This run uses the ASAP7 PDK with modified .lib files. The gates' delay, capacitance and power values were changed, so the results differ from those of the original ASAP7. The other PDK files (.lef, .gds, wire RC) are unchanged.

$ cat src/rtl/cpu_types_pkg.sv
// cpu_types_pkg: shared CPU datapath types.
// Holds the multiply/divide op codes and the muldiv FSM states.
package cpu_types_pkg;

    typedef enum logic [1:0] {
        MD_MULT  = 2'b00,
        MD_MULTU = 2'b01,
        MD_DIV   = 2'b10,
        MD_DIVU  = 2'b11
    } muldiv_op_t;

    typedef enum logic [1:0] {
        IDLE = 2'b00,
        CALC = 2'b01,
        FIX  = 2'b10
    } muldiv_state_t;

endpackage

$ cat src/rtl/muldiv_unit.sv
// muldiv_unit: iterative radix-2 multiply/divide that writes its results to HI/LO.
// Define MULDIV_DIV_EN to build the divider datapath; otherwise DIV/DIVU finish as no-ops.
module muldiv_unit
    import cpu_types_pkg::*;
#(
    parameter int WIDTH = 32
) (
    input  logic             CLK,
    input  logic             nRST,
    input  logic             start,
    input  logic             flush,
    input  muldiv_op_t       op,
    input  logic [WIDTH-1:0] port_a,
    input  logic [WIDTH-1:0] port_b,
    output logic             busy,
    output logic             done,
    output logic             dz,
    output logic [WIDTH-1:0] hi,
    output logic [WIDTH-1:0] lo
);
    localparam int CW = $clog2(WIDTH + 1);
    typedef logic [2*WIDTH:0] acc_t;
    typedef logic [WIDTH-1:0] word_t;

    muldiv_state_t           state_q, state_d;
    logic [CW-1:0]           cnt_q;
    acc_t                    acc_q, mul_next;
    word_t                   b_q;
    logic                    is_div_q, neg_q;
    logic signed [WIDTH-1:0] a_s, b_s;
    logic                    sgn_op, a_neg, b_neg, accept;
    logic [WIDTH:0]          mul_sum;
    logic [2*WIDTH-1:0]      prod;
    word_t                   fix_hi, fix_lo;
    logic                    fix_dz, fix_wr;

    function automatic word_t mag(input word_t v, input logic neg);
        return neg ? -v : v;
    endfunction

    assign a_s    = port_a;
    assign b_s    = port_b;
    assign sgn_op = ~op[0];
    assign a_neg  = sgn_op && (a_s < 0);
    assign b_neg  = sgn_op && (b_s < 0);
    assign accept = (state_q == IDLE) && start && !flush;

`ifdef MULDIV_DIV_EN
    word_t          a_q;
    logic           neg_r_q, dz_q;
    acc_t           div_shift, div_next;
    logic [WIDTH:0] div_trial;

    // Restoring step: accumulator is {remainder[W:0], quotient[W-1:0]}.
    always_comb begin
        div_shift = {acc_q[2*WIDTH-1:0], 1'b0};
        div_trial = div_shift[2*WIDTH:WIDTH] - {1'b0, b_q};
        div_next  = div_trial[WIDTH] ? div_shift
                                     : {div_trial, div_shift[WIDTH-1:1], 1'b1};
    end
`endif

    always_comb begin
        state_d = state_q;
        unique case (state_q)
            IDLE: begin
                if (accept) begin
`ifdef MULDIV_DIV_EN
                    state_d = (op[1] && port_b == '0) ? FIX : CALC;
`else
                    state_d = op[1] ? FIX : CALC;
`endif
                end
            end
            CALC: begin
                if (flush)
                    state_d = IDLE;
                else if (cnt_q == CW'(1))
                    state_d = FIX;
            end
            FIX:     state_d = IDLE;
            default: state_d = IDLE;
        endcase
    end

    always_ff @(posedge CLK or negedge nRST) begin
        if (!nRST)
            state_q <= IDLE;
        else
            state_q <= state_d;
    end

    // Shift-add step: multiplier sits in the low half and is consumed LSB first.
    always_comb begin
        mul_sum  = acc_q[2*WIDTH:WIDTH] + (acc_q[0] ? {1'b0, b_q} : '0);
        mul_next = {1'b0, mul_sum, acc_q[WIDTH-1:1]};
        prod     = neg_q ? -acc_q[2*WIDTH-1:0] : acc_q[2*WIDTH-1:0];
        fix_hi   = prod[2*WIDTH-1:WIDTH];
        fix_lo   = prod[WIDTH-1:0];
        fix_dz   = 1'b0;
        fix_wr   = !is_div_q;
`ifdef MULDIV_DIV_EN
        if (is_div_q) begin
            fix_wr = 1'b1;
            if (dz_q) begin
                fix_dz = 1'b1;
                fix_hi = a_q;
                fix_lo = '1;
            end else begin
                fix_lo = neg_q ? -acc_q[WIDTH-1:0] : acc_q[WIDTH-1:0];
                fix_hi = neg_r_q ? -acc_q[2*WIDTH-1:WIDTH] : acc_q[2*WIDTH-1:WIDTH];
            end
        end
`endif
    end

    // Operand/accumulator registers carry no reset; they are always loaded on accept.
    always_ff @(posedge CLK) begin
        if (accept) begin
            acc_q    <= {{(WIDTH + 1){1'b0}}, mag(port_a, a_neg)};
            b_q      <= mag(port_b, b_neg);
            is_div_q <= op[1];
            neg_q    <= a_neg ^ b_neg;
`ifdef MULDIV_DIV_EN
            neg_r_q  <= a_neg;
            dz_q     <= (port_b == '0);
            a_q      <= port_a;
`endif
        end else if (state_q == CALC) begin
`ifdef MULDIV_DIV_EN
            acc_q <= is_div_q ? div_next : mul_next;
`else
            acc_q <= mul_next;
`endif
        end
    end

    always_ff @(posedge CLK or negedge nRST) begin
        if (!nRST) begin
            cnt_q <= '0;
            busy  <= 1'b0;
            done  <= 1'b0;
            dz    <= 1'b0;
            hi    <= '0;
            lo    <= '0;
        end else begin
            done <= 1'b0;
            if (accept) begin
                busy  <= 1'b1;
                cnt_q <= CW'(WIDTH);
            end else if (state_q == CALC) begin
                cnt_q <= cnt_q - CW'(1);
                if (flush)
                    busy <= 1'b0;
            end else if (state_q == FIX) begin
                busy <= 1'b0;
                if (!flush) begin
                    done <= 1'b1;
                    dz   <= fix_dz;
                    if (fix_wr) begin
                        hi <= fix_hi;
                        lo <= fix_lo;
                    end
                end
            end
        end
    end

endmodule
$ cat config.mk
export PLATFORM = asap7
export DESIGN_NAME = muldiv_unit
export DESIGN_NICKNAME = d
export VERILOG_FILES = /design/src/rtl/cpu_types_pkg.sv /design/src/rtl/muldiv_unit.sv
export SDC_FILE = /design/constraint.sdc
export NUM_CORES = 1
export LEC_CHECK = 0
export ABC_CLOCK_PERIOD_IN_PS = 713
export BUFFER_PORTS_ARGS = -buffer_cell BUFx2_ASAP7_75t_R
export CORE_MARGIN = 1
export CORE_UTILIZATION = 25
export CORNER = TC
export DETAILED_ROUTE_END_ITERATION = 10
export PLACE_DENSITY = 0.42
export REMOVE_ABC_BUFFERS = 1
export SLEW_MARGIN = 10
export SYNTH_ARGS = -nofsm -noshare
export SYNTH_HDL_FRONTEND = slang
export SYNTH_SLANG_ARGS = --single-unit
export TC_NLDM_LIB_FILES = /design/modified/asap7sc7p5t_AO_RVT_TT_nldm_211120.lib /design/modified/asap7sc7p5t_INVBUF_RVT_TT_nldm_220122.lib /design/modified/asap7sc7p5t_OA_RVT_TT_nldm_211120.lib /design/modified/asap7sc7p5t_SIMPLE_RVT_TT_nldm_211120.lib /design/modified/asap7sc7p5t_SEQ_RVT_TT_nldm_220123.lib
$ cat constraint.sdc
# times in ps, capacitances in fF
create_clock -name CLK -period 713 [get_ports CLK]
set_input_delay 71.3 -clock CLK [delete_from_list [all_inputs] [get_ports CLK]]
set_output_delay 71.3 -clock CLK [all_outputs]
set_load 2 [all_outputs]
$ cat asap7_excerpts/config.mk
# From asap7/config.mk (excerpt)
# A value set with ?= is a default, which the design's own settings replace.
export DONT_USE_CELLS          = *x1p*_ASAP7* *xp*_ASAP7*
export DONT_USE_CELLS          += SDF* ICG*
export IO_PLACER_H             ?= M4
export IO_PLACER_V             ?= M5
export MIN_ROUTING_LAYER       ?= M2
export MIN_CLK_ROUTING_LAYER   ?= M4
export MAX_ROUTING_LAYER       ?= M7
$ cat asap7_excerpts/tech.lef
# From asap7/lef/asap7_tech_1x_201209.lef (excerpt)
LAYER M1
  TYPE ROUTING ;
  DIRECTION VERTICAL ;
  PITCH 0.036 ;
  WIDTH 0.018 ;
END M1
LAYER M2
  TYPE ROUTING ;
  DIRECTION HORIZONTAL ;
  WIDTH 0.018 ;
  PITCH 0.045 0.036 ;
END M2
LAYER M3
  TYPE ROUTING ;
  DIRECTION VERTICAL ;
  PITCH 0.036 ;
  WIDTH 0.018 ;
END M3
LAYER M4
  TYPE ROUTING ;
  DIRECTION HORIZONTAL ;
  PITCH 0.048 ;
  WIDTH 0.024 ;
END M4
LAYER M5
  TYPE ROUTING ;
  DIRECTION VERTICAL ;
  PITCH 0.048 ;
  WIDTH 0.024 ;
END M5
LAYER M6
  TYPE ROUTING ;
  DIRECTION HORIZONTAL ;
  PITCH 0.064 ;
  WIDTH 0.032 ;
END M6
LAYER M7
  TYPE ROUTING ;
  DIRECTION VERTICAL ;
  PITCH 0.064 ;
  WIDTH 0.032 ;
  TYPE ROUTING ;
  DIRECTION VERTICAL ;
END M7
# From asap7/lef/asap7sc7p5t_28_R_1x_220121a.lef (excerpt)
SITE asap7sc7p5t
  CLASS CORE ;
  SIZE 0.054 BY 0.270 ;
END asap7sc7p5t
$ cat asap7_excerpts/setRC.tcl
# From asap7/setRC.tcl (excerpt)
# kohm/um and fF/um, for estimates until the routed wires are extracted.
set_layer_rc -layer M2 -resistance 4.62311E-02 -capacitance 1.84542E-01
set_layer_rc -layer M3 -resistance 3.63251E-02 -capacitance 1.53955E-01
set_layer_rc -layer M4 -resistance 2.03083E-02 -capacitance 1.89434E-01
set_layer_rc -layer M5 -resistance 1.93005E-02 -capacitance 1.71593E-01
set_layer_rc -layer M6 -resistance 1.18619E-02 -capacitance 1.76146E-01
set_layer_rc -layer M7 -resistance 1.25311E-02 -capacitance 1.47030E-01
set_wire_rc -signal -resistance 3.23151E-02 -capacitance 1.73323E-01
set_wire_rc -clock -resistance 5.13971E-02 -capacitance 1.44549E-01
$ cat asap7_excerpts/modified/cells.lib
/* Modified .lib (not the original ASAP7 values) */
/* An excerpt, not the whole library; the values are the modified ones that the flow read. It holds,
   for a selection of cell families, the type with the most total area after synthesis of the first
   run. Some cells of the worst setup path after synthesis of the first run are included. Some of
   that path's arcs have their delay table, with only the index points near the path's slews and
   loads. Where several tables fit an arc's edges, the slowest sets its delay; tables that set no
   delay on this path are left out. Further tables are examples, with their first few index points
   only. All files have the units and conditions of the first. Other cells, attributes and tables
   are omitted. */
/* /design/modified/asap7sc7p5t_AO_RVT_TT_nldm_211120.lib (modified) */
library (asap7sc7p5t_AO_RVT_TT_nldm_211120) {
  delay_model : table_lookup;
  capacitive_load_unit (1,ff);
  leakage_power_unit : "1pW";
  time_unit : "1ps";
  voltage_unit : "1V";
  nom_voltage : 0.7;
  lu_table_template (delay_template_7x7_x1) {
    variable_1 : input_net_transition;
    variable_2 : total_output_net_capacitance;
  }
  power_lut_template (power_template_7x7_x1) {
    variable_1 : input_transition_time;
    variable_2 : total_output_net_capacitance;
  }
  cell (AO21x1_ASAP7_75t_R) {
    area : 0.08748;
    leakage_power () {
      value : 88.5731;
    }
    pin (Y) {
      direction : output;
      function : "(A1 * A2) + (B)";
      internal_power () {
        related_pin : "B";
        when : "(!A1 * !A2)";
        rise_power (power_template_7x7_x1) {
          index_1 ("5, 10");
          index_2 ("0.72, 1.44, 2.88");
          values ( \
            "0.0929862, 0.0967159, 0.0997694", \
            "0.089159, 0.092678, 0.0958438" \
          );
        }
      }
    }
    pin (A1) {
      direction : input;
      capacitance : 0.617188;
    }
    pin (A2) {
      direction : input;
      capacitance : 0.632722;
    }
    pin (B) {
      direction : input;
      capacitance : 0.633518;
    }
  }
  cell (AO32x1_ASAP7_75t_R) {
    area : 0.11664;
    pin (Y) {
      direction : output;
      function : "(A1 * A2 * A3) + (B1 * B2)";
      timing () {
        related_pin : "A2";
        timing_sense : positive_unate;
        timing_type : combinational;
        when : "(A1 * A3 * B1 * !B2)";
        cell_fall (delay_template_7x7_x1) {
          index_1 ("10, 20, 40, 80");
          index_2 ("0.72, 1.44");
          values ( \
            "27.2165, 30.3855", \
            "29.6177, 32.7996", \
            "34.3211, 37.5109", \
            "41.5952, 44.9305" \
          );
        }
      }
    }
    pin (A1) {
      direction : input;
      capacitance : 0.557663;
    }
    pin (A2) {
      direction : input;
      capacitance : 0.462728;
    }
    pin (A3) {
      direction : input;
      capacitance : 0.516513;
    }
    pin (B1) {
      direction : input;
      capacitance : 0.491787;
    }
    pin (B2) {
      direction : input;
      capacitance : 0.445258;
    }
  }
}
/* /design/modified/asap7sc7p5t_INVBUF_RVT_TT_nldm_220122.lib (modified) */
library (asap7sc7p5t_INVBUF_RVT_TT_nldm_211120) {
  lu_table_template (delay_template_7x7_x1) {
    variable_1 : input_net_transition;
    variable_2 : total_output_net_capacitance;
  }
  cell (BUFx2_ASAP7_75t_R) {
    area : 0.0729;
    leakage_power () {
      value : 102.319;
    }
    pin (Y) {
      direction : output;
      function : "A";
      timing () {
        related_pin : "A";
        timing_sense : positive_unate;
        timing_type : combinational;
        cell_rise (delay_template_7x7_x1) {
          index_1 ("5, 10, 20, 40, 80");
          index_2 ("1.44, 2.88, 5.76, 11.52, 23.04");
          values ( \
            "19.71, 23.5689, 30.5227, 43.8356, 70.1188", \
            "21.7789, 25.5568, 32.638, 45.8717, 72.1259", \
            "25.5389, 29.3422, 36.2654, 49.4959, 75.8044", \
            "31.7735, 35.696, 42.6913, 55.9784, 82.2195", \
            "40.2218, 44.2612, 51.3072, 64.6658, 90.9688" \
          );
        }
      }
    }
    pin (A) {
      direction : input;
      capacitance : 0.454137;
    }
  }
  cell (INVx1_ASAP7_75t_R) {
    area : 0.04374;
    leakage_power () {
      value : 20.4635;
    }
    pin (Y) {
      direction : output;
      function : "!A";
      timing () {
        related_pin : "A";
        timing_sense : negative_unate;
        timing_type : combinational;
        cell_rise (delay_template_7x7_x1) {
          index_1 ("5, 10, 20");
          index_2 ("0.72, 1.44");
          values ( \
            "5.04222, 7.18411", \
            "6.35053, 8.47961", \
            "8.46304, 11.1461" \
          );
        }
      }
    }
    pin (A) {
      direction : input;
      capacitance : 0.502142;
    }
  }
}
/* /design/modified/asap7sc7p5t_OA_RVT_TT_nldm_211120.lib (modified) */
library (asap7sc7p5t_OA_RVT_TT_nldm_211120) {
  lu_table_template (delay_template_7x7_x1) {
    variable_1 : input_net_transition;
    variable_2 : total_output_net_capacitance;
  }
  cell (OA21x2_ASAP7_75t_R) {
    area : 0.10206;
    leakage_power () {
      value : 104.915;
    }
    pin (Y) {
      direction : output;
      function : "(A1 * B) + (A2 * B)";
      timing () {
        related_pin : "A1";
        timing_sense : positive_unate;
        timing_type : combinational;
        cell_rise (delay_template_7x7_x1) {
          index_1 ("5, 10, 20");
          index_2 ("1.44, 2.88, 5.76");
          values ( \
            "13.883, 16.3104, 20.5234", \
            "14.8841, 17.3098, 21.5176", \
            "17.0628, 19.4517, 23.6669" \
          );
        }
      }
    }
    pin (A1) {
      direction : input;
      capacitance : 0.482575;
    }
    pin (A2) {
      direction : input;
      capacitance : 0.508855;
    }
    pin (B) {
      direction : input;
      capacitance : 0.498209;
    }
  }
}
/* /design/modified/asap7sc7p5t_SIMPLE_RVT_TT_nldm_211120.lib (modified) */
library (asap7sc7p5t_SIMPLE_RVT_TT_nldm_211120) {
  lu_table_template (delay_template_7x7_x1) {
    variable_1 : input_net_transition;
    variable_2 : total_output_net_capacitance;
  }
  power_lut_template (power_template_7x7_x1) {
    variable_1 : input_transition_time;
    variable_2 : total_output_net_capacitance;
  }
  cell (AND2x2_ASAP7_75t_R) {
    area : 0.08748;
    leakage_power () {
      value : 79.3866;
    }
    pin (Y) {
      direction : output;
      function : "(A * B)";
      timing () {
        related_pin : "A";
        timing_sense : positive_unate;
        timing_type : combinational;
        cell_rise (delay_template_7x7_x1) {
          index_1 ("5, 10, 20");
          index_2 ("1.44, 2.88, 5.76");
          values ( \
            "13.1465, 15.5707, 19.7825", \
            "13.9659, 16.3828, 20.6109", \
            "15.5278, 17.9405, 22.1578" \
          );
        }
      }
    }
    pin (A) {
      direction : input;
      capacitance : 0.376994;
    }
    pin (B) {
      direction : input;
      capacitance : 0.410531;
    }
  }
  cell (FAx1_ASAP7_75t_R) {
    area : 0.20412;
    pin (CON) {
      direction : output;
      function : "(!A * !B) + (!A * !CI) + (!B * !CI)";
      timing () {
        related_pin : "CI";
        timing_sense : negative_unate;
        timing_type : combinational;
        when : "(A * !B)";
        cell_fall (delay_template_7x7_x1) {
          index_1 ("10, 20");
          index_2 ("0.72, 1.44, 2.88");
          values ( \
            "9.62641, 12.2414, 17.3631", \
            "11.52, 14.1515, 19.331" \
          );
        }
      }
    }
    pin (SN) {
      direction : output;
      function : "(A * B * !CI) + (A * !B * CI) + (!A * B * CI) + (!A * !B * !CI)";
    }
    pin (A) {
      direction : input;
      capacitance : 1.47984;
    }
    pin (B) {
      direction : input;
      capacitance : 1.61734;
    }
    pin (CI) {
      direction : input;
      capacitance : 1.21051;
    }
  }
  cell (MAJx2_ASAP7_75t_R) {
    area : 0.13122;
    leakage_power () {
      value : 139.615;
    }
    pin (Y) {
      direction : output;
      function : "(A * B) + (A * C) + (B * C)";
    }
    pin (A) {
      direction : input;
      capacitance : 0.484071;
    }
    pin (B) {
      direction : input;
      capacitance : 0.913445;
    }
    pin (C) {
      direction : input;
      capacitance : 0.776798;
    }
  }
  cell (NAND2x1_ASAP7_75t_R) {
    area : 0.08748;
    leakage_power () {
      value : 45.6178;
    }
    pin (Y) {
      direction : output;
      function : "(!A) + (!B)";
      timing () {
        related_pin : "A";
        timing_sense : negative_unate;
        timing_type : combinational;
        cell_rise (delay_template_7x7_x1) {
          index_1 ("5, 10, 20");
          index_2 ("0.72, 1.44");
          values ( \
            "12.0374, 15.4759", \
            "14.0273, 17.5786", \
            "18.2708, 21.7552" \
          );
        }
      }
    }
    pin (A) {
      direction : input;
      capacitance : 0.831754;
    }
    pin (B) {
      direction : input;
      capacitance : 0.831878;
    }
  }
  cell (NOR2x1_ASAP7_75t_R) {
    area : 0.08748;
    leakage_power () {
      value : 36.9283;
    }
    pin (Y) {
      direction : output;
      function : "(!A * !B)";
      timing () {
        related_pin : "A";
        timing_sense : negative_unate;
        timing_type : combinational;
        cell_rise (delay_template_7x7_x1) {
          index_1 ("5, 10, 20");
          index_2 ("0.72, 1.44, 2.88");
          values ( \
            "10.8255, 14.098, 20.545", \
            "12.5793, 15.8777, 22.3581", \
            "15.3639, 19.0341, 25.5493" \
          );
        }
      }
    }
    pin (A) {
      direction : input;
      capacitance : 1.09148;
    }
    pin (B) {
      direction : input;
      capacitance : 1.10873;
    }
  }
  cell (OR3x1_ASAP7_75t_R) {
    area : 0.08748;
    leakage_power () {
      value : 42.4782;
    }
    pin (Y) {
      direction : output;
      function : "(A) + (B) + (C)";
      timing () {
        related_pin : "B";
        timing_sense : positive_unate;
        timing_type : combinational;
        cell_rise (delay_template_7x7_x1) {
          index_1 ("10, 20, 40");
          index_2 ("0.72, 1.44");
          values ( \
            "10.2722, 12.2975", \
            "12.2736, 14.313", \
            "15.0135, 17.0733" \
          );
        }
      }
    }
    pin (A) {
      direction : input;
      capacitance : 0.479122;
    }
    pin (B) {
      direction : input;
      capacitance : 0.44798;
    }
    pin (C) {
      direction : input;
      capacitance : 0.448212;
    }
  }
  cell (TIEHIx1_ASAP7_75t_R) {
    area : 0.04374;
    leakage_power () {
      value : 0.341965;
    }
    pin (H) {
      direction : output;
      function : "1";
    }
  }
  cell (XNOR2x2_ASAP7_75t_R) {
    area : 0.16038;
    leakage_power () {
      value : 146.653;
    }
    pin (Y) {
      direction : output;
      function : "(A * B) + (!A * !B)";
      internal_power () {
        related_pin : "B";
        when : "!A";
        rise_power (power_template_7x7_x1) {
          index_1 ("5, 10, 20");
          index_2 ("1.44, 2.88, 5.76");
          values ( \
            "0.318299, 0.323394, 0.3284", \
            "0.315726, 0.320609, 0.325432", \
            "0.311936, 0.31682, 0.321917" \
          );
        }
      }
    }
    pin (A) {
      direction : input;
      capacitance : 0.992108;
    }
    pin (B) {
      direction : input;
      capacitance : 0.959155;
    }
  }
  cell (XOR2x2_ASAP7_75t_R) {
    area : 0.16038;
    pin (Y) {
      direction : output;
      function : "(A * !B) + (!A * B)";
      timing () {
        related_pin : "B";
        timing_sense : negative_unate;
        timing_type : combinational;
        when : "A";
        cell_rise (delay_template_7x7_x1) {
          index_1 ("10, 20");
          index_2 ("1.44, 2.88, 5.76");
          values ( \
            "29.1337, 32.3557, 37.8721", \
            "32.0785, 35.3001, 40.8329" \
          );
        }
      }
    }
    pin (A) {
      direction : input;
      capacitance : 0.939254;
    }
    pin (B) {
      direction : input;
      capacitance : 0.991472;
    }
  }
}
/* /design/modified/asap7sc7p5t_SEQ_RVT_TT_nldm_220123.lib (modified) */
library (asap7sc7p5t_SEQ_RVT_TT_nldm_220123) {
  lu_table_template (delay_template_7x7) {
    variable_1 : input_net_transition;
    variable_2 : total_output_net_capacitance;
  }
  power_lut_template (passive_power_template_7x1) {
    variable_1 : input_transition_time;
  }
  cell (DFFHQNx1_ASAP7_75t_R) {
    area : 0.2916;
    leakage_power () {
      value : 101.084;
    }
    pin (QN) {
      direction : output;
      function : "IQN";
      timing () {
        related_pin : "CLK";
        timing_sense : non_unate;
        timing_type : rising_edge;
        cell_rise (delay_template_7x7) {
          index_1 ("5, 10");
          index_2 ("0.72, 1.44, 2.88");
          values ( \
            "29.0691, 32.0903, 37.0108", \
            "30.139, 33.1636, 38.0852" \
          );
        }
      }
    }
    pin (CLK) {
      direction : input;
      capacitance : 0.50322;
      internal_power () {
        when : "(!D * !QN)";
        fall_power (passive_power_template_7x1) {
          index_1 ("5, 10, 20");
          values ( \
            "0.407424, 0.404988, 0.400799" \
          );
        }
      }
    }
    pin (D) {
      direction : input;
      capacitance : 0.592351;
    }
    ff (IQN,IQNN) {
      clocked_on : "CLK";
      next_state : "!D";
    }
  }
}
# results with the modified .lib
Yosys cells after proc, flatten, opt, wreduce, memory -nomap -nowiden --
Cells that the tools add are included.
Word-level totals: logic and storage cells 62, register bits 172, input bits 70, output and inout bits 67
Cells by class: muxes and demuxes 21, add/sub/neg operators 5, magnitude comparators 2, bitwise logic cells 6, reduce and logical (&&, ||, !) cells 11, equal/unequal tests 6
Operator list (number):
- 32-bit two-way mux | 5
- 32-bit by 1-bit less-than comparator with 1-bit output, second input constant | 2
- 64-bit two-way mux | 1
- 32-bit negator | 2
- 64-bit negator | 1
- 32-bit by 32-bit adder with 33-bit output | 1
- 6-bit two-way mux | 2
- 1-bit two-way mux | 8
- 2-bit two-way mux | 4
- 6-bit by 1-bit == test with 1-bit output, second input constant | 1
- 3-bit != test, second input constant | 2
- 6-bit by 1-bit subtractor with 6-bit output, second input constant | 1
- 1-bit NOT | 5
- 5-bit AND reduction | 1
- 1-bit logical AND | 4
- 2-bit one-hot mux with 2 select lines | 1
- 2-bit AND reduction | 2
- 3-bit nonzero test | 1
- 2-bit by 1-bit == test with 1-bit output, second input constant | 1
- 2-bit == test, second input constant | 1
- 2-bit logical NOT | 1
- 2-bit != test, second input constant | 1
- 2-bit nonzero test | 1
- 1-bit logical NOT | 1
- 1-bit bitwise XOR | 1

Logic depth before layout (Yosys ltp) --
Gate-level depths: netlist of the first run.
depth in word-level cells 5, depth in mapped cells 15, depth with buffers taken out 9

Worst setup path after synthesis of the first run --
OpenSTA, ideal clock, no wires.
path type reg2reg, from register acc_q[0], to register acc_q[51], path slack 281.4 ps, arrival 419.5 ps, cell stages (with the launch flop) 16, path buffers 6, library setup time 12.1 ps, cell sequence DFFHQNx1 BUFx6f BUFx6f BUFx3 BUFx3 BUFx2 OR3x1 BUFx2 FAx1 AO32x1 OR3x1 AO21x1 AO31x2 AO21x1 XOR2x2 AO21x1
On the way: word-level cells in the longest chain between the ends 2
Ends and longest elaborated chain:
- from (decl) | RTL line muldiv_unit.sv:27 | acc_t acc_q, mul_next;
- from (signal assigned) | RTL line muldiv_unit.sv:120 | acc_q <= {{(WIDTH + 1){1'b0}}, mag(port_a, a_neg)};
- from (signal assigned) | RTL line muldiv_unit.sv:133 | acc_q <= mul_next;
- 32-bit two-way mux | RTL line muldiv_unit.sv:95 | mul_sum = acc_q[2*WIDTH:WIDTH] + (acc_q[0] ? {1'b0, b_q} : '0);
- 32-bit by 32-bit adder with 33-bit output | RTL line muldiv_unit.sv:95
Every way passes these cells. A chain may end at the register's enable or synchronous reset.

Worst setup path after layout of the first run --
from register acc_q[0], to register acc_q[61]
The elaborated chain is that of the path after synthesis.

Use of the excerpt's cells after synthesis of the first run --
Cells by type:
- DFFHQNx1 | number 98, area 28.577 um^2
- AO21x1 | number 186, area 16.271 um^2
- XNOR2x2 | number 84, area 13.472 um^2
- XOR2x2 | number 83, area 13.312 um^2
- OA21x2 | number 107, area 10.920 um^2
- AND2x2 | number 97, area 8.486 um^2
- BUFx2 | number 116, area 8.456 um^2
- NAND2x1 | number 89, area 7.786 um^2
- NOR2x1 | number 66, area 5.774 um^2
- INVx1 | number 118, area 5.161 um^2
- OR3x1 | number 49, area 4.287 um^2
- AO32x1 | number 31, area 3.616 um^2
- MAJx2 | number 15, area 1.968 um^2
- FAx1 | number 1, area 0.204 um^2
- TIEHIx1 | number 1, area 0.044 um^2
- other types (32) | number 432, area 69.999 um^2
- all cells | number 1573, area 198.332 um^2

Cell delays on the worst setup path before layout of the first run --
OpenSTA, ideal clock, no wires.
Launch: path type reg2reg, launch clock arrival 0.0 ps
Arc by arc:
- DFFHQNx1 | arc CLK -> QN, transitions rise -> rise, input slew 0.0 ps, fanout 1, load 1.02 fF, arc delay 29.3 ps
- BUFx6f | arc A -> Y, transitions rise -> rise, input slew 12.9 ps, fanout 3, load 3.43 fF, arc delay 20.5 ps
- BUFx6f | arc A -> Y, transitions rise -> rise, input slew 10.9 ps, fanout 10, load 9.91 fF, arc delay 25.5 ps
- BUFx3 | arc A -> Y, transitions rise -> rise, input slew 21.6 ps, fanout 10, load 7.28 fF, arc delay 33.9 ps
- BUFx3 | arc A -> Y, transitions rise -> rise, input slew 29.3 ps, fanout 10, load 8.59 fF, arc delay 38.3 ps
- BUFx2 | arc A -> Y, transitions rise -> rise, input slew 33.8 ps, fanout 10, load 6.46 fF, arc delay 42.3 ps
- OR3x1 | arc B -> Y, transitions rise -> rise, input slew 37.1 ps, fanout 1, load 0.45 fF, arc delay 13.9 ps
- BUFx2 | arc A -> Y, transitions rise -> rise, input slew 5.4 ps, fanout 2, load 2.43 fF, arc delay 22.5 ps
- FAx1 | arc CI -> CON, transitions rise -> fall, input slew 17.0 ps, fanout 4, load 2.31 fF, arc delay 16.7 ps
- AO32x1 | arc A2 -> Y, transitions fall -> fall, input slew 25.6 ps, fanout 1, load 0.45 fF, arc delay 29.7 ps
- OR3x1 | arc B -> Y, transitions fall -> fall, input slew 9.5 ps, fanout 4, load 2.81 fF, arc delay 24.9 ps
- AO21x1 | arc A1 -> Y, transitions fall -> fall, input slew 16.9 ps, fanout 2, load 1.77 fF, arc delay 25.7 ps
- AO31x2 | arc A2 -> Y, transitions fall -> fall, input slew 15.5 ps, fanout 4, load 2.81 fF, arc delay 23.1 ps
- AO21x1 | arc A1 -> Y, transitions fall -> fall, input slew 12.8 ps, fanout 3, load 2.51 fF, arc delay 27.0 ps
- XOR2x2 | arc B -> Y, transitions fall -> rise, input slew 19.8 ps, fanout 1, load 0.63 fF, arc delay 30.2 ps
- AO21x1 | arc A2 -> Y, transitions rise -> rise, input slew 8.0 ps, fanout 1, load 0.59 fF, arc delay 15.9 ps
End of the path: arrival 419.5 ps, required time 700.9 ps, path slack 281.4 ps

# results with the modified .lib
==> results of run 1 <==
[cell families (layout without fill, tap and decap cells)]
kind of cell               Yosys count  after routing  synth area share [%]
and+or+nand+nor                    523            523                 24.44
buffers and inverters              247            294                 7.704
DFF                                172            172                 28.55
AOI/OAI and AO/OA                  442            442                 24.30
adders and majority gates           16             16                 1.095
other                                2             75               0.04411
xor gates and xnor gates           171            171                 13.86
[layout make-up]
cell class / count / area share [%]
timing repair buffer: 144 / 4.907
tie: 75 / 1.506
inverter: 118 / 2.370
clock inverter: 11 / 0.9104
sequential: 172 / 26.01
clock buffer: 21 / 2.798
tap: 261 / 3.494
multi-input combinational: 1152 / 58.01
[sequential cells by signal, indices dropped and copies added (netlist names)]
signal	count
acc_q	64
b_q	32
busy	1
cnt_q	6
done	1
hi	32
is_div_q	1
lo	32
neg_q	1
state_q	2
[layer usage]
layer	share of wire, %	routed length, µm	vias up	GRT usage, %
M2	45	2412	8377	17.36
M3	46	2501	604	13.65
M5	3.0	161	0	1.913
M7	0	0	-	0
M6	0	0	0	0
M1	-	-	5546	-
M4	5.7	304	119	1.709
[how the worst min path moves through the flow]
stage                               from                    to  slack, ps  cells after the start
floorplan           cnt_q[0]$_DFFE_PN0P_  cnt_q[0]$_DFFE_PN0P_         35                      1
finish                              nRST    lo[20]$_DFFE_PN0P_          6                      1
global placement    cnt_q[0]$_DFFE_PN0P_  cnt_q[0]$_DFFE_PN0P_         37                      1
CTS                                op[0]       neg_q$_DFFE_PP_       0.09                      3
global route                       op[0]       neg_q$_DFFE_PP_        0.7                      3
detailed placement  cnt_q[0]$_DFFE_PN0P_  cnt_q[0]$_DFFE_PN0P_         37                      1
[report_power, final]
group          leakage, nW  switching [mW]  internal [mW]
combinational         73.3           0.463          0.464
clock                 7.78           0.136          0.199
sequential            15.3           0.159          0.328
[synthesized netlist by cell type (all sizes together)]
| cell | n |
|---|---|
| TIELO | 1 |
| AO22 | 2 |
| OA31 | 4 |
| TIEHI | 1 |
| AOI221 | 2 |
| OAI21 | 32 |
| OA211 | 19 |
| AO32 | 31 |
| DFFHQN | 98 |
| AOI211 | 22 |
| AND2 | 97 |
| AO21 | 187 |
| OR5 | 11 |
| AO221 | 5 |
| DFFASRHQN | 74 |
| FA | 1 |
| NOR2 | 67 |
| BUF | 129 |
| OA33 | 1 |
| OR4 | 18 |
| MAJ | 15 |
| OA22 | 1 |
| AO31 | 9 |
| AND4 | 36 |
| OR2 | 35 |
| AOI21 | 12 |
| AO211 | 3 |
| AND3 | 97 |
| XNOR2 | 88 |
| OA21 | 107 |
| NOR3 | 7 |
| NAND3 | 4 |
| AND5 | 12 |
| AOI22 | 1 |
| XOR2 | 83 |
| NAND2 | 90 |
| OAI22 | 4 |
| INV | 118 |
| OR3 | 49 |
[through the flow]
stage	worst slack, ps	util (%)
3_5_place_dp	266.5	26.54
4_1_cts	258.7	27.57
6_report	263.2	27.57
5_1_grt	243.9	27.57
2_1_floorplan	206.6	-
3_3_place_gp	272.4	26.54
[worst max-delay path: cells and delay by family (launching register included)]
kind	cells	cell delay [ps]
XOR/XNOR	1	31
AND/OR/NAND/NOR	3	76
buffers and inverters	1	95
AO/OA/AOI/OAI	4	122
flip-flops	1	86
[cell usage in the layout (no fill, tap or decap), drive strengths merged, types with 7 or more instances in the layout]
master / netlist / final
DFFHQN: 98 / 98
INV: 118 / 125
AOI21: 12 / 12
AOI211: 22 / 22
NAND2: 90 / 90
OA211: 19 / 19
OR3: 49 / 49
AO31: 9 / 9
NOR2: 67 / 67
OAI21: 32 / 32
XOR2: 83 / 83
AO21: 187 / 187
AND4: 36 / 36
OA21: 107 / 107
AND2: 97 / 97
OR2: 35 / 35
TIEHI: 1 / 74
AO32: 31 / 31
NOR3: 7 / 7
AND3: 97 / 97
XNOR2: 88 / 88
OR4: 18 / 18
AND5: 12 / 12
MAJ: 15 / 15
BUF: 129 / 165
DFFASRHQN: 74 / 74
OR5: 11 / 11
[what timing repair did]
action	4_1_cts	5_1_grt
setup endpoints to repair	0	0
endpoints found under the hold margin	1	0
hold buffers	1	0
==> impl_metrics.py, run 1 <==
metrics = {
    "finish": {
        "fill_cells": 3689,
        "fin_area_um2": 217.8,
        "antennaDiodeCount": 0,
        "seqCellArea_um2": 56.64,
        "stdcell_count": 1954,
        "drive_gt1_share_pct": 37.80,
        "multi_input_area_um2": 126.3,
        "area_growth_pct": 9.814,
        "nets": 1751,
    },
    "cts": {
        "clockRootBuffer": "BUFx8",
        "path_clk_slew_ps": 18,
        "post-cts-setup-buffers": 0,
        "numCtsBuffers": 17,
        "cts_sinks": 172,
        "cts_buffer_depth": 2,
        "h-tree-depth": 4,
        "cts_tree": "built",
        "post_cts_resized": 0,
        "clock_latency_ps": 93,
    },
    "critical_path": {
        "max_stage_delay_ps": 95,
        "worst_ep_arrival_time_ps": 534,
        "crit_path_start_kind": "register",
        "r2r_cells": 9,
        "crit_fanout": 45,
        "worstPathRequired_ps": 797,
        "worstSetupEndpointType": "register",
        "crit_chain": "BUFx3 > NOR2x1 > XNOR2x2 > AO32x1 > OA211x2 > OA211x2 > AO221x1 > AND5x1 > OR4x1",
        "r2r-end": "acc_q[61]$_SDFFE_PP0P_",
        "reg2reg_slack_ps": 263,
        "startpoint": "acc_q[0]$_DFFE_PP_",
        "path_class": "reg -> reg",
        "cpMaxStageDelayCell": "BUFx3",
        "cp_common_cell": "OA211x2",
        "reg2reg_from": "acc_q[0]$_DFFE_PP_",
        "crit_path_end": "acc_q[61]$_SDFFE_PP0P_",
    },
    "power_and_ir_drop": {
        "peakVddDrop_v": 0.002305,
        "leakagePower_nw": 96.37,
        "power_density_nw_per_um2": 8034,
        "fin_total_pwr_mw": 1.750,
    },
    "floorplan": {
        "num_io_pins": 137,
        "die_h_um": 30.17,
        "dieArea_um2": 910.0,
        "coreArea_um2": 790.0,
        "fp-row-count": 104,
        "start_util_pct": 25.11,
        "die_x_um": 30.17,
    },
    "min_path": {
        "hold_class": "in -> async",
    },
    "sta": {
        "fin_crit_ps": 449.8,
        "fin_skew_ps": 9.575,
        "rsz0062_at_grt": "no",
        "relSlewSlack_pct": 29.98,
        "setup_violations": 0,
        "finalCritPeriodShare_pct": 63.08,
        "hold_viol_final": 0,
        "worst_pin_slew_ps": 224.1,
        "fmax_mhz": 2223,
        "maxSlewViolCount": 0,
        "hold_slack_ps": 5.743,
        "fin_setup_tns_ps": 0,
    },
    "status": {
        "run_status": "finished clean",
    },
    "global_routing": {
        "grt_usage_pct": 7.101,
        "grt_max_degree": 64,
        "grt_pass1_vias": 13220,
        "grt_remaining_overflow": 0,
        "grt_pass1_wl_um": 7876,
    },
    "logic_synthesis": {
        "synth_top_area_share_pct": 14.41,
        "synthTopCellsByArea": "DFFHQNx1 14%, DFFASRHQNx1 14%, AO21x1 8.2%",
        "netlist-cell-type-count": 47,
        "syn_avg_cell_area_um2": 0.1261,
        "synth_cells": 1573,
        "synth.yosys.seq_area_share_pct": 28.55,
        "ys_ff_latch": 172,
        "synth_area_um2": 198.3,
        "synth_top_cell_by_area": "DFFHQNx1",
        "synth_warnings": 1,
    },
    "detailed_routing": {
        "wl_per_cell_um": 2.753,
        "vias_per_cell": 7.495,
        "dr.pass1.iters": 4,
        "antenna_left": 0,
        "initialDrtViolationCount": 254,
        "route.detailed.drc": 0,
        "num_vias": 14650,
        "wl_um": 5379,
    },
    "placed_design": {
        "place_area_um2": 209.6,
        "port_buffers": 135,
        "gp_congestion": 0.5603,
        "place_inst": 1921,
        "dp_hpwl_um": 4054,
    },
    "run": {
        "drv_cap": 0,
    },
}
No activity file was read; power rests on OpenSTA's default activity.
==> run 2, diff against run 1 <==
--- a/config.mk
+++ b/config.mk
@@ -5,13 +5,14 @@
 export SDC_FILE = /design/constraint.sdc
 export NUM_CORES = 1
 export LEC_CHECK = 0
-export ABC_CLOCK_PERIOD_IN_PS = 713
+export ABC_AREA = 1
+export ABC_CLOCK_PERIOD_IN_PS = 388
 export BUFFER_PORTS_ARGS = -buffer_cell BUFx2_ASAP7_75t_R
 export CORE_MARGIN = 1
 export CORE_UTILIZATION = 25
 export CORNER = TC
 export DETAILED_ROUTE_END_ITERATION = 10
-export PLACE_DENSITY = 0.42
+export PLACE_DENSITY = 0.43
 export REMOVE_ABC_BUFFERS = 1
 export SLEW_MARGIN = 10
 export SYNTH_ARGS = -nofsm -noshare
==> constraint.sdc (replaced) <==
# times in ps, capacitances in fF
create_clock -name CLK -period 388 [get_ports CLK]
set_input_delay 38.8 -clock CLK [delete_from_list [all_inputs] [get_ports CLK]]
set_output_delay 38.8 -clock CLK [all_outputs]
set_load 2 [all_outputs]
# results with the modified .lib
==> impl_metrics.py, run 2 <==
metrics = {
    "status": {
        "run_status": "finished clean",
    },
    "logic_synthesis": {
        "synth_top_cell_by_area": "OAI21x1",
        "yosysMostFrequentCell": "INVx1",
        "synth_area_um2": 221.7,
        "ys_ff_latch": 172,
        "synth_flop_cell": "DFFHQNx1",
        "synth_cells": 2072,
        "synth_top_area_share_pct": 17.57,
        "synth.yosys.seq_area_share_pct": 25.54,
        "syn_avg_cell_area_um2": 0.1070,
        "synthTopCellsByArea": "OAI21x1 18%, DFFHQNx1 13%, DFFASRHQNx1 13%",
        "synthTopCellsByCount": "485 x INVx1, 334 x OAI21x1, 215 x AND2x2",
        "synthArstFlopShare_pct": 43.02,
        "synth_warnings": 1,
        "netlist-cell-type-count": 38,
    },
    "cts": {
        "post_cts_resized": 0,
        "clockRootBuffer": "BUFx8",
        "ctsHoldBuffers": 97,
        "cts_sinks": 172,
        "cts_buffer_depth": 2,
        "h-tree-depth": 4,
        "post-cts-setup-buffers": 0,
        "cts_tree": "built",
        "clock_latency_ps": 94,
        "numCtsBuffers": 17,
        "path_clk_slew_ps": 17,
    },
    "finish": {
        "antennaDiodeCount": 0,
        "layout_common_cells": "484 x INVx1, 334 x OAI21x1, 231 x BUFx2",
        "area_growth_pct": 13.20,
        "drive_gt1_share_pct": 30.90,
        "nets": 2385,
        "mostFrequentLayoutCell": "INVx1",
        "utilization_pct": 28.41,
        "fill_cells": 4335,
        "largest_register_ffs": 64,
        "top_register": "acc_q",
        "fin_area_um2": 251.0,
    },
    "floorplan": {
        "fp-row-count": 110,
        "die_h_um": 31.78,
        "num_io_pins": 137,
        "start_util_pct": 25.09,
        "dieArea_um2": 1010,
        "die_x_um": 31.78,
        "coreArea_um2": 883.7,
    },
    "sta": {
        "setup_ws_ps": 95.87,
        "worst_pin_slew_ps": 217.5,
        "finalCritPeriodShare_pct": 75.29,
        "hold_viol_final": 0,
        "relSlewSlack_pct": 32.04,
        "fin_crit_ps": 292.1,
        "fmax_mhz": 3423,
        "maxSlewViolCount": 0,
        "fin_skew_ps": 8.594,
        "fin_setup_tns_ps": 0,
        "rsz0062_at_grt": "no",
        "setup_violations": 0,
    },
    "power_and_ir_drop": {
        "leakagePower_nw": 111.7,
        "fin_total_pwr_mw": 3.500,
        "peakVddDrop_v": 0.004092,
        "power_density_nw_per_um2": 13940,
    },
    "detailed_routing": {
        "initialDrtViolationCount": 216,
        "dr.pass1.iters": 4,
        "wl_per_cell_um": 2.317,
        "vias_per_cell": 6.610,
        "wl_um": 6031,
        "route.detailed.drc": 0,
        "antenna_left": 0,
        "num_vias": 17210,
    },
    "critical_path": {
        "reg2reg_from": "acc_q[0]$_DFFE_PP_",
        "worstSetupEndpointType": "register",
        "crit_path_start_kind": "register",
        "crit_fanout": 62,
        "r2r-end": "acc_q[61]$_SDFFE_PP0P_",
        "r2r_cells": 15,
        "path_class": "reg -> reg",
        "worstPathRequired_ps": 468,
        "worst_ep_arrival_time_ps": 372,
        "reg2reg_slack_ps": 96,
    },
    "placed_design": {
        "gp_congestion": 0.5574,
        "pre_cts_slack_ps": 100.7,
        "place_area_um2": 236.9,
        "port_buffers": 135,
        "dp_hpwl_um": 4911,
    },
    "global_routing": {
        "grt_pass1_vias": 15840,
        "grt_remaining_overflow": 0,
        "grt_max_degree": 105,
        "grt_usage_pct": 7.253,
        "grt_pass1_wl_um": 9058,
    },
    "min_path": {
        "hold_class": "in -> async",
    },
    "run": {
        "drv_cap": 0,
    },
}
-- run 2: critical path, cell delays in order, from the launching register on --
cell and delay (ps):
DFFHQNx1 47, BUFx6f 49, OR3x1 39, NAND2x1 29, OAI21x1 11, INVx1 8, OAI21x1 6, INVx1 7
OAI21x1 6, INVx1 7, OAI21x1 8, INVx1 8, OAI21x1 7, OAI21x1 8, OAI21x1 6, INVx1 5
-- run 2: worst max-delay path by stage --
stage	start	endpoint	slack [ps]	depth (start not counted)
2_1_floorplan	state_q[1]$_DFFE_PN0P_	acc_q[31]$_DFFE_PP_	-198	6
3_3_place_gp	op[0]	b_q[22]$_DFFE_PP_	101	8
3_5_place_dp	op[0]	b_q[22]$_DFFE_PP_	101	8
4_1_cts	state_q[0]$_DFFE_PN0P_	acc_q[63]$_SDFFE_PP0P_	93	8
5_1_grt	acc_q[0]$_DFFE_PP_	acc_q[61]$_SDFFE_PP0P_	84	15
6_report	acc_q[0]$_DFFE_PP_	acc_q[61]$_SDFFE_PP0P_	96	15
-- run 2: per-layer routing --
| layer | global-route usage [%] | up-vias | wire, µm |
|---|---|---|---|
| M1 | - | 6972 | - |
| M7 | 0 | - | 0 |
| M4 | 1.832 | 83 | 345 |
| M3 | 13.20 | 625 | 2670 |
| M5 | 1.070 | 0 | 83 |
| M6 | 0 | 0 | 0 |
| M2 | 19.38 | 9525 | 2932 |
-- run 2: power breakdown --
part	internal, mW	leakage (nW)	total (mW)	switching, mW
Clock	0.331	7.09	0.579	0.248
Combinational	0.892	89.0	1.98	1.09
Sequential	0.654	15.7	0.943	0.288
Total	1.88	112	3.50	1.62
-- run 2: layout make-up --
class                      count  area [µm²]  share of cell area (%)
sequential                   172       56.63                   22.56
clock inverter                14       1.589                  0.6331
timing repair buffer         250       19.03                   7.580
tie                           75       3.281                   1.307
inverter                     496       21.87                   8.712
multi-input combinational   1302       135.2                   53.84
clock buffer                  18       5.424                   2.161
tap                          276       8.048                   3.206
-- run 2: metrics by stage --
step	hold slack, ps	std cells
global route	1.411	2603
finish	0.2916	2603
detailed placement	32.32	2474
global placement	32.31	2474
CTS	0.08491	2603
floorplan	25.68	2045
-- run 2: cells by family (layout without fill, tap and decap cells) --
| logic type | Yosys count | count (layout) | share of synthesized area [%] |
|---|---|---|---|
| AO/OA/AOI/OAI | 618 | 618 | 30.10 |
| XOR/XNOR | 96 | 96 | 6.996 |
| other | 2 | 75 | 0.03945 |
| adder cells (fa/ha/maj) | 3 | 3 | 0.2104 |
| flip-flops | 172 | 172 | 25.54 |
| buffers and inverters | 596 | 778 | 13.47 |
| AND/OR/NAND/NOR | 585 | 585 | 23.64 |
==> run 3, diff against run 2 <==
--- a/config.mk
+++ b/config.mk
@@ -6,13 +6,13 @@
 export NUM_CORES = 1
 export LEC_CHECK = 0
 export ABC_AREA = 1
-export ABC_CLOCK_PERIOD_IN_PS = 388
+export ABC_CLOCK_PERIOD_IN_PS = 307
 export BUFFER_PORTS_ARGS = -buffer_cell BUFx2_ASAP7_75t_R
 export CORE_MARGIN = 1
 export CORE_UTILIZATION = 25
 export CORNER = TC
 export DETAILED_ROUTE_END_ITERATION = 10
-export PLACE_DENSITY = 0.43
+export PLACE_DENSITY = 0.42
 export REMOVE_ABC_BUFFERS = 1
 export SLEW_MARGIN = 10
 export SYNTH_ARGS = -nofsm -noshare
==> constraint.sdc (replaced) <==
# times in ps, capacitances in fF
create_clock -name CLK -period 307 [get_ports CLK]
set_input_delay 30.7 -clock CLK [delete_from_list [all_inputs] [get_ports CLK]]
set_output_delay 30.7 -clock CLK [all_outputs]
set_load 2 [all_outputs]
# results with the modified .lib
==> impl_metrics.py, run 3 (synthesis results as in run 2) <==
metrics = {
    "status": {
        "run_status": "finished clean",
    },
    "sta": {
        "fin_skew_ps": 8.311,
        "setup_ws_ps": 18.29,
        "hold_slack_ps": 5.695,
        "setup_violations": 0,
        "maxSlewViolCount": 0,
        "finalCritPeriodShare_pct": 94.04,
        "fmax_mhz": 3464,
        "relSlewSlack_pct": 51.99,
        "fin_crit_ps": 288.7,
        "rsz0062_at_grt": "no",
        "hold_viol_final": 0,
        "worst_pin_slew_ps": 153.6,
    },
    "power_and_ir_drop": {
        "peakVddDrop_v": 0.006286,
        "leakagePower_nw": 115.6,
        "power_density_nw_per_um2": 17570,
        "fin_total_pwr_mw": 4.478,
    },
    "placed_design": {
        "port_buffers": 135,
        "gp_congestion": 0.5834,
        "dp_hpwl_um": 5053,
        "pre_cts_slack_ps": 29.88,
    },
    "detailed_routing": {
        "wl_um": 6085,
        "antenna_left": 0,
        "initialDrtViolationCount": 200,
        "wl_m2_um": 2995,
        "num_vias": 17310,
        "wl_m4_um": 322,
        "vias_per_cell": 6.535,
        "route.detailed.drc": 0,
        "wl_per_cell_um": 2.298,
        "dr.pass1.iters": 4,
        "route.m3.wl_um": 2682,
    },
    "critical_path": {
        "reg2reg_from": "acc_q[0]$_DFFE_PP_",
        "worstPathRequired_ps": 387,
        "crit_path_start_kind": "register",
        "r2r-end": "acc_q[61]$_SDFFE_PP0P_",
        "startpoint": "acc_q[0]$_DFFE_PP_",
        "r2r_cells": 15,
        "path_class": "reg -> reg",
        "crit_path_end": "acc_q[61]$_SDFFE_PP0P_",
        "worstSetupEndpointType": "register",
        "crit_fanout": 33,
        "worst_ep_arrival_time_ps": 368,
        "reg2reg_slack_ps": 18,
    },
    "finish": {
        "utilization_pct": 28.85,
        "antennaDiodeCount": 0,
        "area_growth_pct": 14.97,
        "top_register": "acc_q",
        "layout_common_cells": "485 x INVx1, 334 x OAI21x1, 259 x BUFx2",
        "mostFrequentLayoutCell": "INVx1",
        "nets": 2430,
        "largest_register_ffs": 64,
        "drive_gt1_share_pct": 32.17,
    },
    "floorplan": {
        "die_x_um": 31.78,
        "start_util_pct": 25.09,
        "coreArea_um2": 883.7,
        "die_h_um": 31.78,
        "fp-row-count": 110,
        "dieArea_um2": 1010,
        "num_io_pins": 137,
    },
    "cts": {
        "post-cts-setup-buffers": 0,
        "path_clk_slew_ps": 17,
        "cts_sinks": 172,
        "h-tree-depth": 4,
        "numCtsBuffers": 17,
        "clock_latency_ps": 92,
        "cts_buffer_depth": 2,
        "clockRootBuffer": "BUFx8",
        "cts_tree": "built",
    },
    "min_path": {
        "holdCritStartpoint": "port_a[7]",
        "hold_class": "in -> reg",
    },
    "global_routing": {
        "grt_pass1_vias": 16000,
        "grt_pass1_wl_um": 9207,
        "grt_usage_pct": 7.362,
        "grt_max_degree": 40,
        "grt_remaining_overflow": 0,
    },
    "run": {
        "drv_cap": 0,
    },
}
## run 3: cell count changes in the layout (fill, tap and decap cells not counted), sizes merged
cell,previous run,this run
INV,509,508
BUF,268,314
## run 3: stage by stage
stage	cell area, µm²	std cells	TNS (ps)
after detailed placement	238.7	2492	0
final	254.9	2648	0
after CTS	254.9	2647	0
after global placement	238.7	2492	0
after floorplan	216.9	2045	-18632
after global routing	254.9	2648	0
## run 3: worst max-delay path, stage by stage (launching register included)
cell	delay, ps
DFFHQNx1	63
BUFx6f	49
OR3x1	33
NAND2x1	29
OAI21x1	11
INVx1	8
OAI21x1	6
INVx1	7
OAI21x1	6
INVx1	7
OAI21x1	8
INVx1	8
OAI21x1	7
OAI21x1	8
OAI21x1	6
INVx1	5
## run 3: layer usage
metal / vias up / track usage, % / part of all wire [%]
M1: 7065 / - / -
M2: 9534 / 19.81 / 49
M3: 628 / 13.38 / 44
M4: 79 / 1.721 / 5.3
M5: 0 / 1.089 / 1.4
M6: 0 / 0 / 0
M7: - / 0 / 0
## run 3: how the worst min path moves through the flow
stage	end	slack (ps)	cells past startpoint
final	acc_q[7]$_DFFE_PP_	6	5
after global placement	b_q[31]$_DFFE_PP_	31	1
after CTS	acc_q[4]$_DFFE_PP_	0.03	5
after global routing	acc_q[7]$_DFFE_PP_	0.7	5
after detailed placement	b_q[31]$_DFFE_PP_	32	1
after floorplan	busy$_DFFE_PN0P_	18	0
## run 3: area by class of cell
type | instances | area, µm²
multi-input cells | 1302 | 135.2
fillers | 4452 | 628.7
clock inverters | 13 | 1.516
flip-flops and latches | 172 | 56.63
clock buffers | 19 | 5.701
repair buffers | 295 | 22.74
inverters | 496 | 21.87
well taps | 276 | 8.048
tie cells | 75 | 3.281
## run 3: where the power goes
group	switching (mW)	internal (mW)
clock	0.313	0.438
sequential	0.370	0.827
combinational	1.38	1.15
## run 3: timing repair
action	4_1_cts	5_1_grt
hold buffers	123	1
gates resized for setup	0	0
endpoints found under the hold margin	87	1
